File: config.mk
export PLATFORM = asap7
export DESIGN_NAME = pipe_stage_reg
export DESIGN_NICKNAME = d
export VERILOG_FILES = /design/src/rtl/pipe_stage_reg_pkg.sv /design/src/rtl/pipe_skid_buf.sv /design/src/rtl/pipe_stage_reg.sv
export SDC_FILE = /design/constraint.sdc
export NUM_CORES = 1
export LEC_CHECK = 0
export BUFFER_PORTS_ARGS = -buffer_cell BUFx2_ASAP7_75t_R
export CAP_MARGIN = 20
export CELL_PAD_IN_SITES_DETAIL_PLACEMENT = 2
export CELL_PAD_IN_SITES_GLOBAL_PLACEMENT = 2
export CORE_ASPECT_RATIO = 1.1
export CORE_MARGIN = 1
export CORE_UTILIZATION = 29
export CORNER = BC
export CTS_CLUSTER_DIAMETER = 30
export DETAILED_ROUTE_END_ITERATION = 10
export PLACE_DENSITY = 0.86
export SLEW_MARGIN = 20
export SYNTH_ARGS = -nofsm -noshare
export SYNTH_HDL_FRONTEND = slang
export SYNTH_SLANG_ARGS = --single-unit
export TNS_END_PERCENT = 30
File: constraint.sdc
# times in ps, capacitances in fF
create_clock -name CLK_i -period 220 [get_ports CLK_i]
set_input_delay 0 -clock CLK_i [delete_from_list [all_inputs] [get_ports CLK_i]]
set_output_delay 0 -clock CLK_i [all_outputs]
set_load 1 [all_outputs]
File: src/rtl/pipe_stage_reg_pkg.sv
// Shared definitions for pipe_stage_reg: occupancy state encodings and the default payload width.
package pipe_stage_reg_pkg;

    localparam int WORD = 32;

    typedef enum logic [1:0] {
        PIPE_ST_EMPTY = 2'd0,
        PIPE_ST_FULL  = 2'd1,
        PIPE_ST_SKID  = 2'd2
    } pipeState_t;

    function automatic logic isOccupied(input pipeState_t st);
        return st != PIPE_ST_EMPTY;
    endfunction

endpackage

File: src/rtl/pipe_skid_buf.sv
// One-entry skid register: catches the beat accepted in the cycle the downstream stalls,
// which lets the owning stage drive ready_o straight from a flop.
module pipe_skid_buf #(
    parameter int WIDTH         = 32,
    parameter bit ZERO_ON_FLUSH = 1'b1
) (
    input  logic             CLK_i,
    input  logic             RST_i,
    input  logic             load,
    input  logic             drain,
    input  logic             flush,
    input  logic [WIDTH-1:0] dataIn,
    output logic             skidV,
    output logic [WIDTH-1:0] skidD
);

    function automatic logic [WIDTH-1:0] flushData(input logic [WIDTH-1:0] held);
        return ZERO_ON_FLUSH ? '0 : held;
    endfunction

    always_ff @(posedge CLK_i) begin
        if (RST_i || flush) begin
            skidV <= 1'b0;
        end else if (load) begin
            skidV <= 1'b1;
        end else if (drain) begin
            skidV <= 1'b0;
        end
    end

    always_ff @(posedge CLK_i) begin
        if (RST_i) begin
            skidD <= '0;
        end else if (flush) begin
            skidD <= flushData(skidD);
        end else if (load) begin
            skidD <= dataIn;
        end
    end

endmodule

File: src/rtl/pipe_stage_reg.sv
// Generic inter-stage pipeline register with valid/ready handshake, stall and synchronous flush.
// Build option PIPE_SKID_EN adds a skid entry so ready_o has no combinational path from ready_i.
module pipe_stage_reg
    import pipe_stage_reg_pkg::*;
#(
    parameter int WIDTH         = WORD,
    parameter bit ZERO_ON_FLUSH = 1'b1
) (
    input  logic             CLK_i,
    input  logic             RST_i,
    input  logic             flush_i,
    input  logic             valid_i,
    input  logic [WIDTH-1:0] data_i,
    output logic             ready_o,
    output logic             valid_o,
    output logic [WIDTH-1:0] data_o,
    input  logic             ready_i
);

    pipeState_t       stateP0;
    pipeState_t       stateNext;
    logic [WIDTH-1:0] dataP0;
    logic [WIDTH-1:0] mainNext;
    logic             mainLoad;
    logic             inXfer;
    logic             outXfer;

`ifdef PIPE_SKID_EN
    logic             skidLoad;
    logic             skidDrain;
    logic             skidV;
    logic [WIDTH-1:0] skidD;
`endif

    function automatic logic [WIDTH-1:0] flushData(input logic [WIDTH-1:0] held);
        return ZERO_ON_FLUSH ? '0 : held;
    endfunction

    assign valid_o = isOccupied(stateP0);
    assign data_o  = dataP0;
    assign inXfer  = valid_i && ready_o;
    assign outXfer = valid_o && ready_i;

`ifdef PIPE_SKID_EN
    assign ready_o = !RST_i && !skidV;
`else
    assign ready_o = !RST_i && (!valid_o || ready_i);
`endif

    always_comb begin
        stateNext = stateP0;
        mainLoad  = 1'b0;
        mainNext  = data_i;
`ifdef PIPE_SKID_EN
        skidLoad  = 1'b0;
        skidDrain = 1'b0;
`endif
        unique case (stateP0)
            PIPE_ST_EMPTY: begin
                if (inXfer) begin
                    stateNext = PIPE_ST_FULL;
                    mainLoad  = 1'b1;
                end
            end
            PIPE_ST_FULL: begin
`ifdef PIPE_SKID_EN
                if (inXfer && !outXfer) begin
                    stateNext = PIPE_ST_SKID;
                    skidLoad  = 1'b1;
                end else if (inXfer) begin
                    mainLoad = 1'b1;
                end else if (outXfer) begin
                    stateNext = PIPE_ST_EMPTY;
                end
`else
                // Without a skid entry an accepted beat in FULL always coincides with a drain.
                if (inXfer) begin
                    mainLoad = 1'b1;
                end else if (outXfer) begin
                    stateNext = PIPE_ST_EMPTY;
                end
`endif
            end
            PIPE_ST_SKID: begin
`ifdef PIPE_SKID_EN
                if (outXfer) begin
                    stateNext = PIPE_ST_FULL;
                    mainLoad  = 1'b1;
                    mainNext  = skidD;
                    skidDrain = 1'b1;
                end
`else
                stateNext = PIPE_ST_EMPTY;
`endif
            end
            default: stateNext = PIPE_ST_EMPTY;
        endcase

        // Flush drops held and incoming beats; a concurrent output transfer has already been sampled.
        if (flush_i) begin
            stateNext = PIPE_ST_EMPTY;
            mainLoad  = 1'b0;
`ifdef PIPE_SKID_EN
            skidLoad  = 1'b0;
            skidDrain = 1'b0;
`endif
        end
    end

    // ---- stage p0: main entry ----
    always_ff @(posedge CLK_i) begin
        if (RST_i) begin
            stateP0 <= PIPE_ST_EMPTY;
        end else begin
            stateP0 <= stateNext;
        end
    end

    always_ff @(posedge CLK_i) begin
        if (RST_i) begin
            dataP0 <= '0;
        end else if (flush_i) begin
            dataP0 <= flushData(dataP0);
        end else if (mainLoad) begin
            dataP0 <= mainNext;
        end
    end

`ifdef PIPE_SKID_EN
    pipe_skid_buf #(
        .WIDTH         (WIDTH),
        .ZERO_ON_FLUSH (ZERO_ON_FLUSH)
    ) skidBuf (
        .CLK_i  (CLK_i),
        .RST_i  (RST_i),
        .load   (skidLoad),
        .drain  (skidDrain),
        .flush  (flush_i),
        .dataIn (data_i),
        .skidV  (skidV),
        .skidD  (skidD)
    );
`endif

    holdWhileStalled: assert property (@(posedge CLK_i) disable iff (RST_i)
        (valid_o && !ready_i && !flush_i) |=> (valid_o && $stable(data_o)));

    noReadyInReset: assert property (@(posedge CLK_i) RST_i |-> !ready_o);

endmodule

==> results of run 1 <==
## kinds of logic (layout without fill, tap and decap cells)
group	Yosys count	after routing	synth area share, %
buf+inv	44	216	12.8
compound gates	34	34	18.4
flops	33	33	51.3
simple gates	37	37	17.4
## layout make-up
type | count | share of cell area (%)
Timing Repair Buffer | 173 | 38.3
Inverter | 35 | 4.62
Sequential cell | 33 | 29.0
Clock buffer | 8 | 2.51
Multi-Input combinational cell | 71 | 20.3
Tap cell | 60 | 5.28
## path summary, 6_finish.rpt
check | to | slack, ps | cells past startpoint
max | data_o[8] | 29 | 4
min | data_o[2] | 2 | 4
max reg2reg | data_o[8] | 29 | 4
min reg2reg | data_o[3] | 56 | 3
## worst max-delay path: stages, from the launching register on
cell	delay (ps)
DFFHQNx1	52
OR2x2	22
AND4x2	60
AO21x2	28
BUFx2	13
## power breakdown
part | leakage [nW] | switching [mW] | internal, mW | total [mW]
registers | 5.41 | 0.00303 | 0.234 | 0.237
clock network | 0.620 | 0.0778 | 0.0829 | 0.161
logic | 15.1 | 0.0373 | 0.0555 | 0.0929
## repair_timing
item / CTS / global route
resized for setup: 0 / 0
hold endpoints to repair: 33 / 1
hold buffers: 100 / 1
## routing by layer
| layer | global-route usage [%] | routed length [µm] | vias up |
|---|---|---|---|
| M1 | - | - | 809 |
| M7 | 0 | 0 | - |
| M2 | 16.8 | 241 | 1033 |
| M3 | 20.9 | 391 | 130 |
| M5 | 2.88 | 33 | 0 |
| M6 | 0 | 0 | 0 |
| M4 | 3.44 | 64 | 36 |
## registers in the layout, summed over array words and instances (netlist names)
signal,flops
data_o,32
stateP0,1
## placed cells by master (no fill, tap or decap)
cell type  Yosys  layout
BUFx6f         3       1
OAI21x1        1       1
AO21x2        30      30
OA21x2         1       1
BUFx12         0       1
OR2x2          1       1
DFFHQNx1      33      33
AND2x2         1       1
BUFx3          0       1
AND4x2         1       1
AND3x1        32      32
INVx1         35      35
AO21x1         2       2
NOR2x1         2       2
BUFx2          6     176
BUFx4f         0       2
## stage by stage
step	std cells	util, %	hold slack, ps	area [µm²]	power (mW)
after floorplan	148	-	3.58	18.7	0.276
after global placement	271	40.5	15.5	25.0	0.301
after detailed placement	271	40.5	15.9	25.0	0.302
after CTS	379	53.6	0.231	33.1	0.491
after global routing	380	53.8	0.756	33.2	0.503
final	380	53.8	1.78	33.2	0.491
==> reports/summary.md, run 1 <==
The first TritonRoute pass finished after 2 iterations. For this design, the sink count on the clock tree is 33. The worst-case IR drop observed on VDD is 3.72 mV.

After layout, the worst path uses 86.6% of the clock period. Summing all multi-input logic gate instances after layout gives 6.72 µm². The routed length per placed instance is 1.92 µm, and the number of H-tree levels is 2. Summed over all cells, the static leakage comes to 21.2 nW.

The synthesized net count was 185. Launching instance or port of the critical path: stateP0[0]. The initial utilization of the core area, before any placement, comes to 30.4%.

The count of nets left with antenna violations once routing finished came out at 0. After layout, the minimum clock period comes to 191 ps. Routed wire length: 730 µm. The number of max-slew violations in the final report came out at 0. The worst hold path belongs to the class in2reg. Post-CTS timing repair inserted 0 buffers for setup. Area share of the largest cell type after synthesis: 51.3%.

The tools report the final-report hold violation count as 0. The worst path setup slack after routing was 29.5 ps. DFFHQNx1 takes more of the synthesized area than any other cell. The tools report the startpoint of the tightest hold check path as data_i[2]. For the number of rows created at floorplan, the log shows 30. Setup repair after global routing left no endpoint under its margin. The flow ran to the end, and the final reports show no timing, DRC or antenna violations.

The Yosys warning count was 1. The data required time at the worst endpoint was 249 ps. Entering global routing, the biggest net connects 33 pins. The worst setup path is captured at a flip-flop. The highest attainable clock frequency was 5250 MHz; the share of final-layout standard cells stronger than drive strength 1 was 67.2%. The count of max-cap constraint violations is 0. The kind of launch point of the worst setup path was a flip-flop. For the synthesized cell area, the log shows 18.8 µm². For this run, the total global-route usage over all layers was measured as 9.19%. For the pin with the worst max-slew slack, the measured transition is 92.8 ps. Counting the buffers created by CTS gives 5.

The total overflow left after global routing is 0. The logs give 51.3% for the sequential-to-total area share from yosys stat and 101 µm² for the area enclosed by the die boundary. The flip-flop cell with the highest count after synthesis was DFFHQNx1. The number of global-route vias before repair was 2,222; the number of instances in the synthesized netlist was 148. The maximum net fanout on the critical path is 32. Classification of the worst setup path: reg2reg. TritonCTS built the clock tree. Among all cell types in the netlist, the one instantiated most often is INVx1.

The top-level port count came out at 71. Setup violations remaining at the end of the flow were counted as 0. On the final layout, the worst clock skew is 3.09 ps.

For the number of antenna diodes, the log shows 0. The core area was 61.7 µm²; the half-perimeter wire length of the detailed placement result was 354 µm. For this design the ratio of total power to cell area is 14,800 nW/µm².

Measured against its own limit, the worst slew margin works out to 71.0%. Relative to the synthesized area, the layout overhead comes to 76.8%. Measured along the y axis, the die boundary spans 10.4 µm. The clock-pin slew of the registers on the worst-case setup and hold paths was 23 ps; the maximum count of clock buffers along a single path was 2. Using the TritonRoute via totals, the vias-per-cell ratio works out to 5.28.

The detailed router placed 2,008 vias in this run. Sorting the synthesized cells by how often they occur yields INVx1 (35), DFFHQNx1 (33), AND3x1 (32), AO21x2 (30), BUFx2 (6). Dividing the synthesized area by the synthesized cell count gives 0.127 µm². In the routed design, unresolved DRC markers number 0.

The first global-routing pass estimated 1120 µm of wire. The post-placement worst setup slack is 46.0 ps, and the register cell area after layout is 9.62 µm². The data arrival time of the critical path was 220 ps. The logs give 356 for the net count reported at finish and 506 for the number of filler instances in the final layout.

Clock latency on the worst-skew pair, taken at its later pin, is 37 ps. The async set-reset flop share out of synthesis was 0%. The number of synthesized register bits is 33, and the weighted congestion reported at the end of routability-driven placement is 0.515.

The cell sitting at the root of the clock tree is a BUFx2. During placement, the flow inserted port buffers numbering 70. For the number of DRC violations after detailed-routing iteration 0, the log shows 33. The tools report the distinct cell type count of the synthesized netlist as 13.

By area the synthesized netlist is led by DFFHQNx1 (51%), AO21x2 (16%), AND3x1 (15%), INVx1 (8.2%), BUFx2 (2.3%). The startpoint identified for the worst register-to-register timing path is stateP0[0]. The width of the die was 9.67 µm; the setup TNS after final layout was 0 ps.
(Power assumes the default switching activity.)
==> run 2, diff against run 1 <==
--- a/config.mk
+++ b/config.mk
@@ -5,17 +5,17 @@
 export SDC_FILE = /design/constraint.sdc
 export NUM_CORES = 1
 export LEC_CHECK = 0
+export ABC_AREA = 1
 export BUFFER_PORTS_ARGS = -buffer_cell BUFx2_ASAP7_75t_R
 export CAP_MARGIN = 20
 export CELL_PAD_IN_SITES_DETAIL_PLACEMENT = 2
 export CELL_PAD_IN_SITES_GLOBAL_PLACEMENT = 2
 export CORE_ASPECT_RATIO = 1.1
-export CORE_MARGIN = 1
-export CORE_UTILIZATION = 29
+export CORE_UTILIZATION = 33
 export CORNER = BC
 export CTS_CLUSTER_DIAMETER = 30
 export DETAILED_ROUTE_END_ITERATION = 10
-export PLACE_DENSITY = 0.86
+export PLACE_DENSITY = 0.84
 export SLEW_MARGIN = 20
 export SYNTH_ARGS = -nofsm -noshare
 export SYNTH_HDL_FRONTEND = slang
==> run 2 against run 1 <==
  * Non-clock buffer count is 27 lower
  * Sequential cell count stayed put
  * Global-route usage is 2.1 points lower
==> reports/summary.md, run 2 <==
For the routed length on M2, the log shows 210 µm (was 241 µm). The via density per instance is 5.17 (was 5.28), and the flip-flop count of the largest register, all copies and words added is 32 (unchanged). The share of final-layout standard cells stronger than drive strength 1 came out at 66.4% (was 67.2%). The area share of the largest cell type after synthesis was 36.0% (was 51.3%); the number of DRC violations after detailed-routing iteration 0 was 18 (was 33). The width of the die works out to 10.6 µm (was 9.67 µm). The final critical path time including I/O delays and setup was 146 ps (was 191 ps). For the routed wire length, the log shows 631 µm (was 730 µm). TritonCTS built the clock tree. The total clock buffers created by CTS was 5 (unchanged). The distinct cell type count of the synthesized netlist is 16 (was 13), and the number of detailed-route iterations in the first pass is 3 (was 2).

The tools report the total power after layout as 0.524 mW (was 0.491 mW). The half-perimeter wire length of the detailed placement result is 415 µm (was 354 µm), and the wire length on M3 is 344 µm (was 391 µm). The run gives 186 (was 148) as the number of instances in the synthesized netlist.

Synth top cells by count: AOI21x1 (33), DFFHQNx1 (33), OAI21x1 (33), NOR2x2 (31), INVx3 (30) (was INVx1 (35), DFFHQNx1 (33), AND3x1 (32), AO21x2 (30), BUFx2 (6)). The quantity of I/O buffers inserted on ports is 70 (unchanged). The clock network latency to the later pin of the worst-skew pair came out at 37 ps (about the same). The leading cell type in the layout, fill and taps excluded was BUFx2 (unchanged). The post-detailed-route DRC marker count is 0 (unchanged). The logs give 24 (was 33) for the maximum number of pins on one net before global-route repair and 0 (unchanged) for the number of buffers added for setup after CTS. The capturing element type of the critical path was a flip-flop (unchanged). Most frequent cells in the layout: BUFx2 (144), OAI21x1 (33), AOI21x1 (33), DFFHQNx1 (33), NOR2x2 (31) (was BUFx2 (176), INVx1 (35), DFFHQNx1 (33), AND3x1 (32), AO21x2 (30)). The core area came out at 78.3 µm² (was 61.7 µm²).

The count of vias placed by the detailed router was 2,044 (was 2,008). The tools report the number of rows created at floorplan as 34 (was 30). The launching instance or port of the critical path was stateP0[0] (unchanged). The kind of launch point of the worst setup path is a flip-flop (unchanged). The clock-pin slew of the registers on the worst-case setup and hold paths is 25 ps (was 23 ps). The power per standard cell area is 13,600 nW/µm² (was 14,800 nW/µm²), and the number of nets with antenna violations after detailed routing is 0 (unchanged).

The logs give 26.8 µm² (was 18.8 µm²) for the synthesized cell area and 1.69 ps (was 3.09 ps) for the maximum clock skew at final layout. The flip-flop cell with the highest count after synthesis was DFFHQNx1 (unchanged). The logs give 2 (unchanged) for the number of H-tree levels and 223 (was 185) for the synthesized net count. The number of global-route vias before repair came out at 2,317 (was 2,222). The beginning of the worst register-to-register path was stateP0[0] (unchanged). The TritonCTS sink count is 33 (unchanged). The mean area per synthesized cell is 0.144 µm² (was 0.127 µm²), and the data arrival time of the critical path is 176 ps (was 220 ps). Area enclosed by the die boundary: 121 µm² (was 101 µm²). The final-report hold violation count was 0 (unchanged); the top-level port count was 71 (unchanged). The run finished with clean final reports. The run gives 22.7 nW (was 21.2 nW) as the total leakage power.

Largest cells by area after synthesis: DFFHQNx1 (36%), NOR2x2 (17%), AOI21x1 (14%), OAI21x1 (14%), INVx3 (8.2%) (was DFFHQNx1 (51%), AO21x2 (16%), AND3x1 (15%), INVx1 (8.2%), BUFx2 (2.3%)). The number of max-slew violations in the final report came out at 0 (unchanged). The fraction of the cycle the final worst path needs was 66.5% (was 86.6%). The routed length per placed instance is 1.60 µm (was 1.92 µm). Classification of the worst setup path: reg2reg (unchanged). For the Yosys warning count, the log shows 1 (unchanged). The maximum net fanout on the critical path came out at 16 (was 32). The number of synthesized register bits is 33 (unchanged). The wire length of the first global-routing pass was 1090 µm (was 1120 µm). The maximum count of clock buffers along a single path is 2 (unchanged). The cell accounting for the most synthesized area was DFFHQNx1 (unchanged). Async set-reset flop share out of synthesis: 0% (unchanged). The height of the die works out to 11.4 µm (was 10.4 µm). The relative slew slack is 77.9% (was 71.0%), and the total track usage is 7.04% (was 9.19%). The highest attainable clock frequency was 6840 MHz (was 5250 MHz).

The maximum resistive drop on vdd was 3.53 mV (was 3.72 mV). Setup repair after global routing left no endpoint under its margin. Data required time at the worst endpoint: 250 ps (was 249 ps).

The post-route standard cell area excluding fillers is 38.6 µm² (was 33.2 µm²), and the final global-route overflow total is 0 (unchanged). The tools report the final number of setup-violating endpoints as 0 (unchanged). The M4 wire length was 40 µm (was 64 µm); the area added between synthesis and finish was 44.2% (was 76.8%).

Weighted congestion reported at the end of routability-driven placement: 0.509 (was 0.515). The type of the worst min-delay path was in2reg (unchanged). The count of max-cap constraint violations was 0 (unchanged); the setup TNS after final layout was 0 ps (unchanged). The initial core utilization came out at 34.2% (was 30.4%). The startpoint of the tightest hold check path was data_i[27] (was data_i[2]). Number of filler instances in the final layout: 562 (was 506). The clock root buffer master is BUFx2 (unchanged). The worst-margin pin slew is 70.8 ps (was 92.8 ps), and the number of antenna diodes is 0 (unchanged). The logs give 363 (was 356) for the net count reported at finish and 36.0% (was 51.3%) for the sequential-to-total area share from yosys stat.

The total placed instance area came out at 32.7 µm² (was 25.0 µm²).
[run 2: final timing paths]
check                                   to  slack, ps  depth (start not counted)
worst min-delay path            data_o[27]          2                          5
worst min register to register  data_o[19]         46                          3
worst max-delay path             data_o[5]         74                          5
worst max register to register   data_o[5]         74                          5
[run 2: routing by layer]
layer	vias to the layer above	GRT usage [%]	share of wire (%)
M2	1066	12.8	33
M3	82	15.7	55
M6	0	0	0
M4	43	2.63	6.3
M1	853	-	-
M7	-	0	0
M5	0	2.80	5.7
[run 2: cell type report]
class | count | area, µm² | area share [%]
inverters | 37 | 2.54 | 6.58
repair buffers | 146 | 10.9 | 28.2
multi-input cells | 103 | 12.7 | 33.0
clock buffers | 8 | 0.831 | 2.15
flip-flops and latches | 33 | 9.62 | 24.9
well taps | 68 | 1.98 | 5.14
[run 2: what timing repair did]
item | 4_1_cts | 5_1_grt
endpoints found under the setup margin | 0 | 0
endpoints found under the hold margin | 33 | 0
hold buffers | 69 | 0
resized for setup | 0 | 0
[run 2: worst max-delay path, stage by stage, from the launching register on]
cell	delay, ps
DFFHQNx1	49
OAI21x1	17
BUFx3	32
OAI21x1	11
BUFx2	18
NOR2x2	7
[run 2: kinds of logic after synthesis]
logic type | after synthesis | synth area share, %
AOI/OAI and AO/OA | 66 | 28.8
and+or+nand+nor | 37 | 18.9
buffers and inverters | 50 | 16.4
DFF | 33 | 36.0
[run 2: where the power goes]
group,total (mW),switching (mW),internal [mW]
Combinational,0.126,0.0696,0.0560
Clock,0.164,0.0812,0.0829
Sequential,0.234,0.00339,0.231
Total,0.524,0.154,0.369
[run 2: stage by stage]
stage	hold WS (ps)	worst slack, ps	std cells	utilization [%]
2_1_floorplan	4.67	84.6	186	-
3_3_place_gp	18.8	83.6	318	41.8
3_5_place_dp	19.3	82.1	318	41.8
4_1_cts	0.0101	76.6	395	49.3
5_1_grt	0.203	67.5	395	49.3
6_report	1.61	73.8	395	49.3
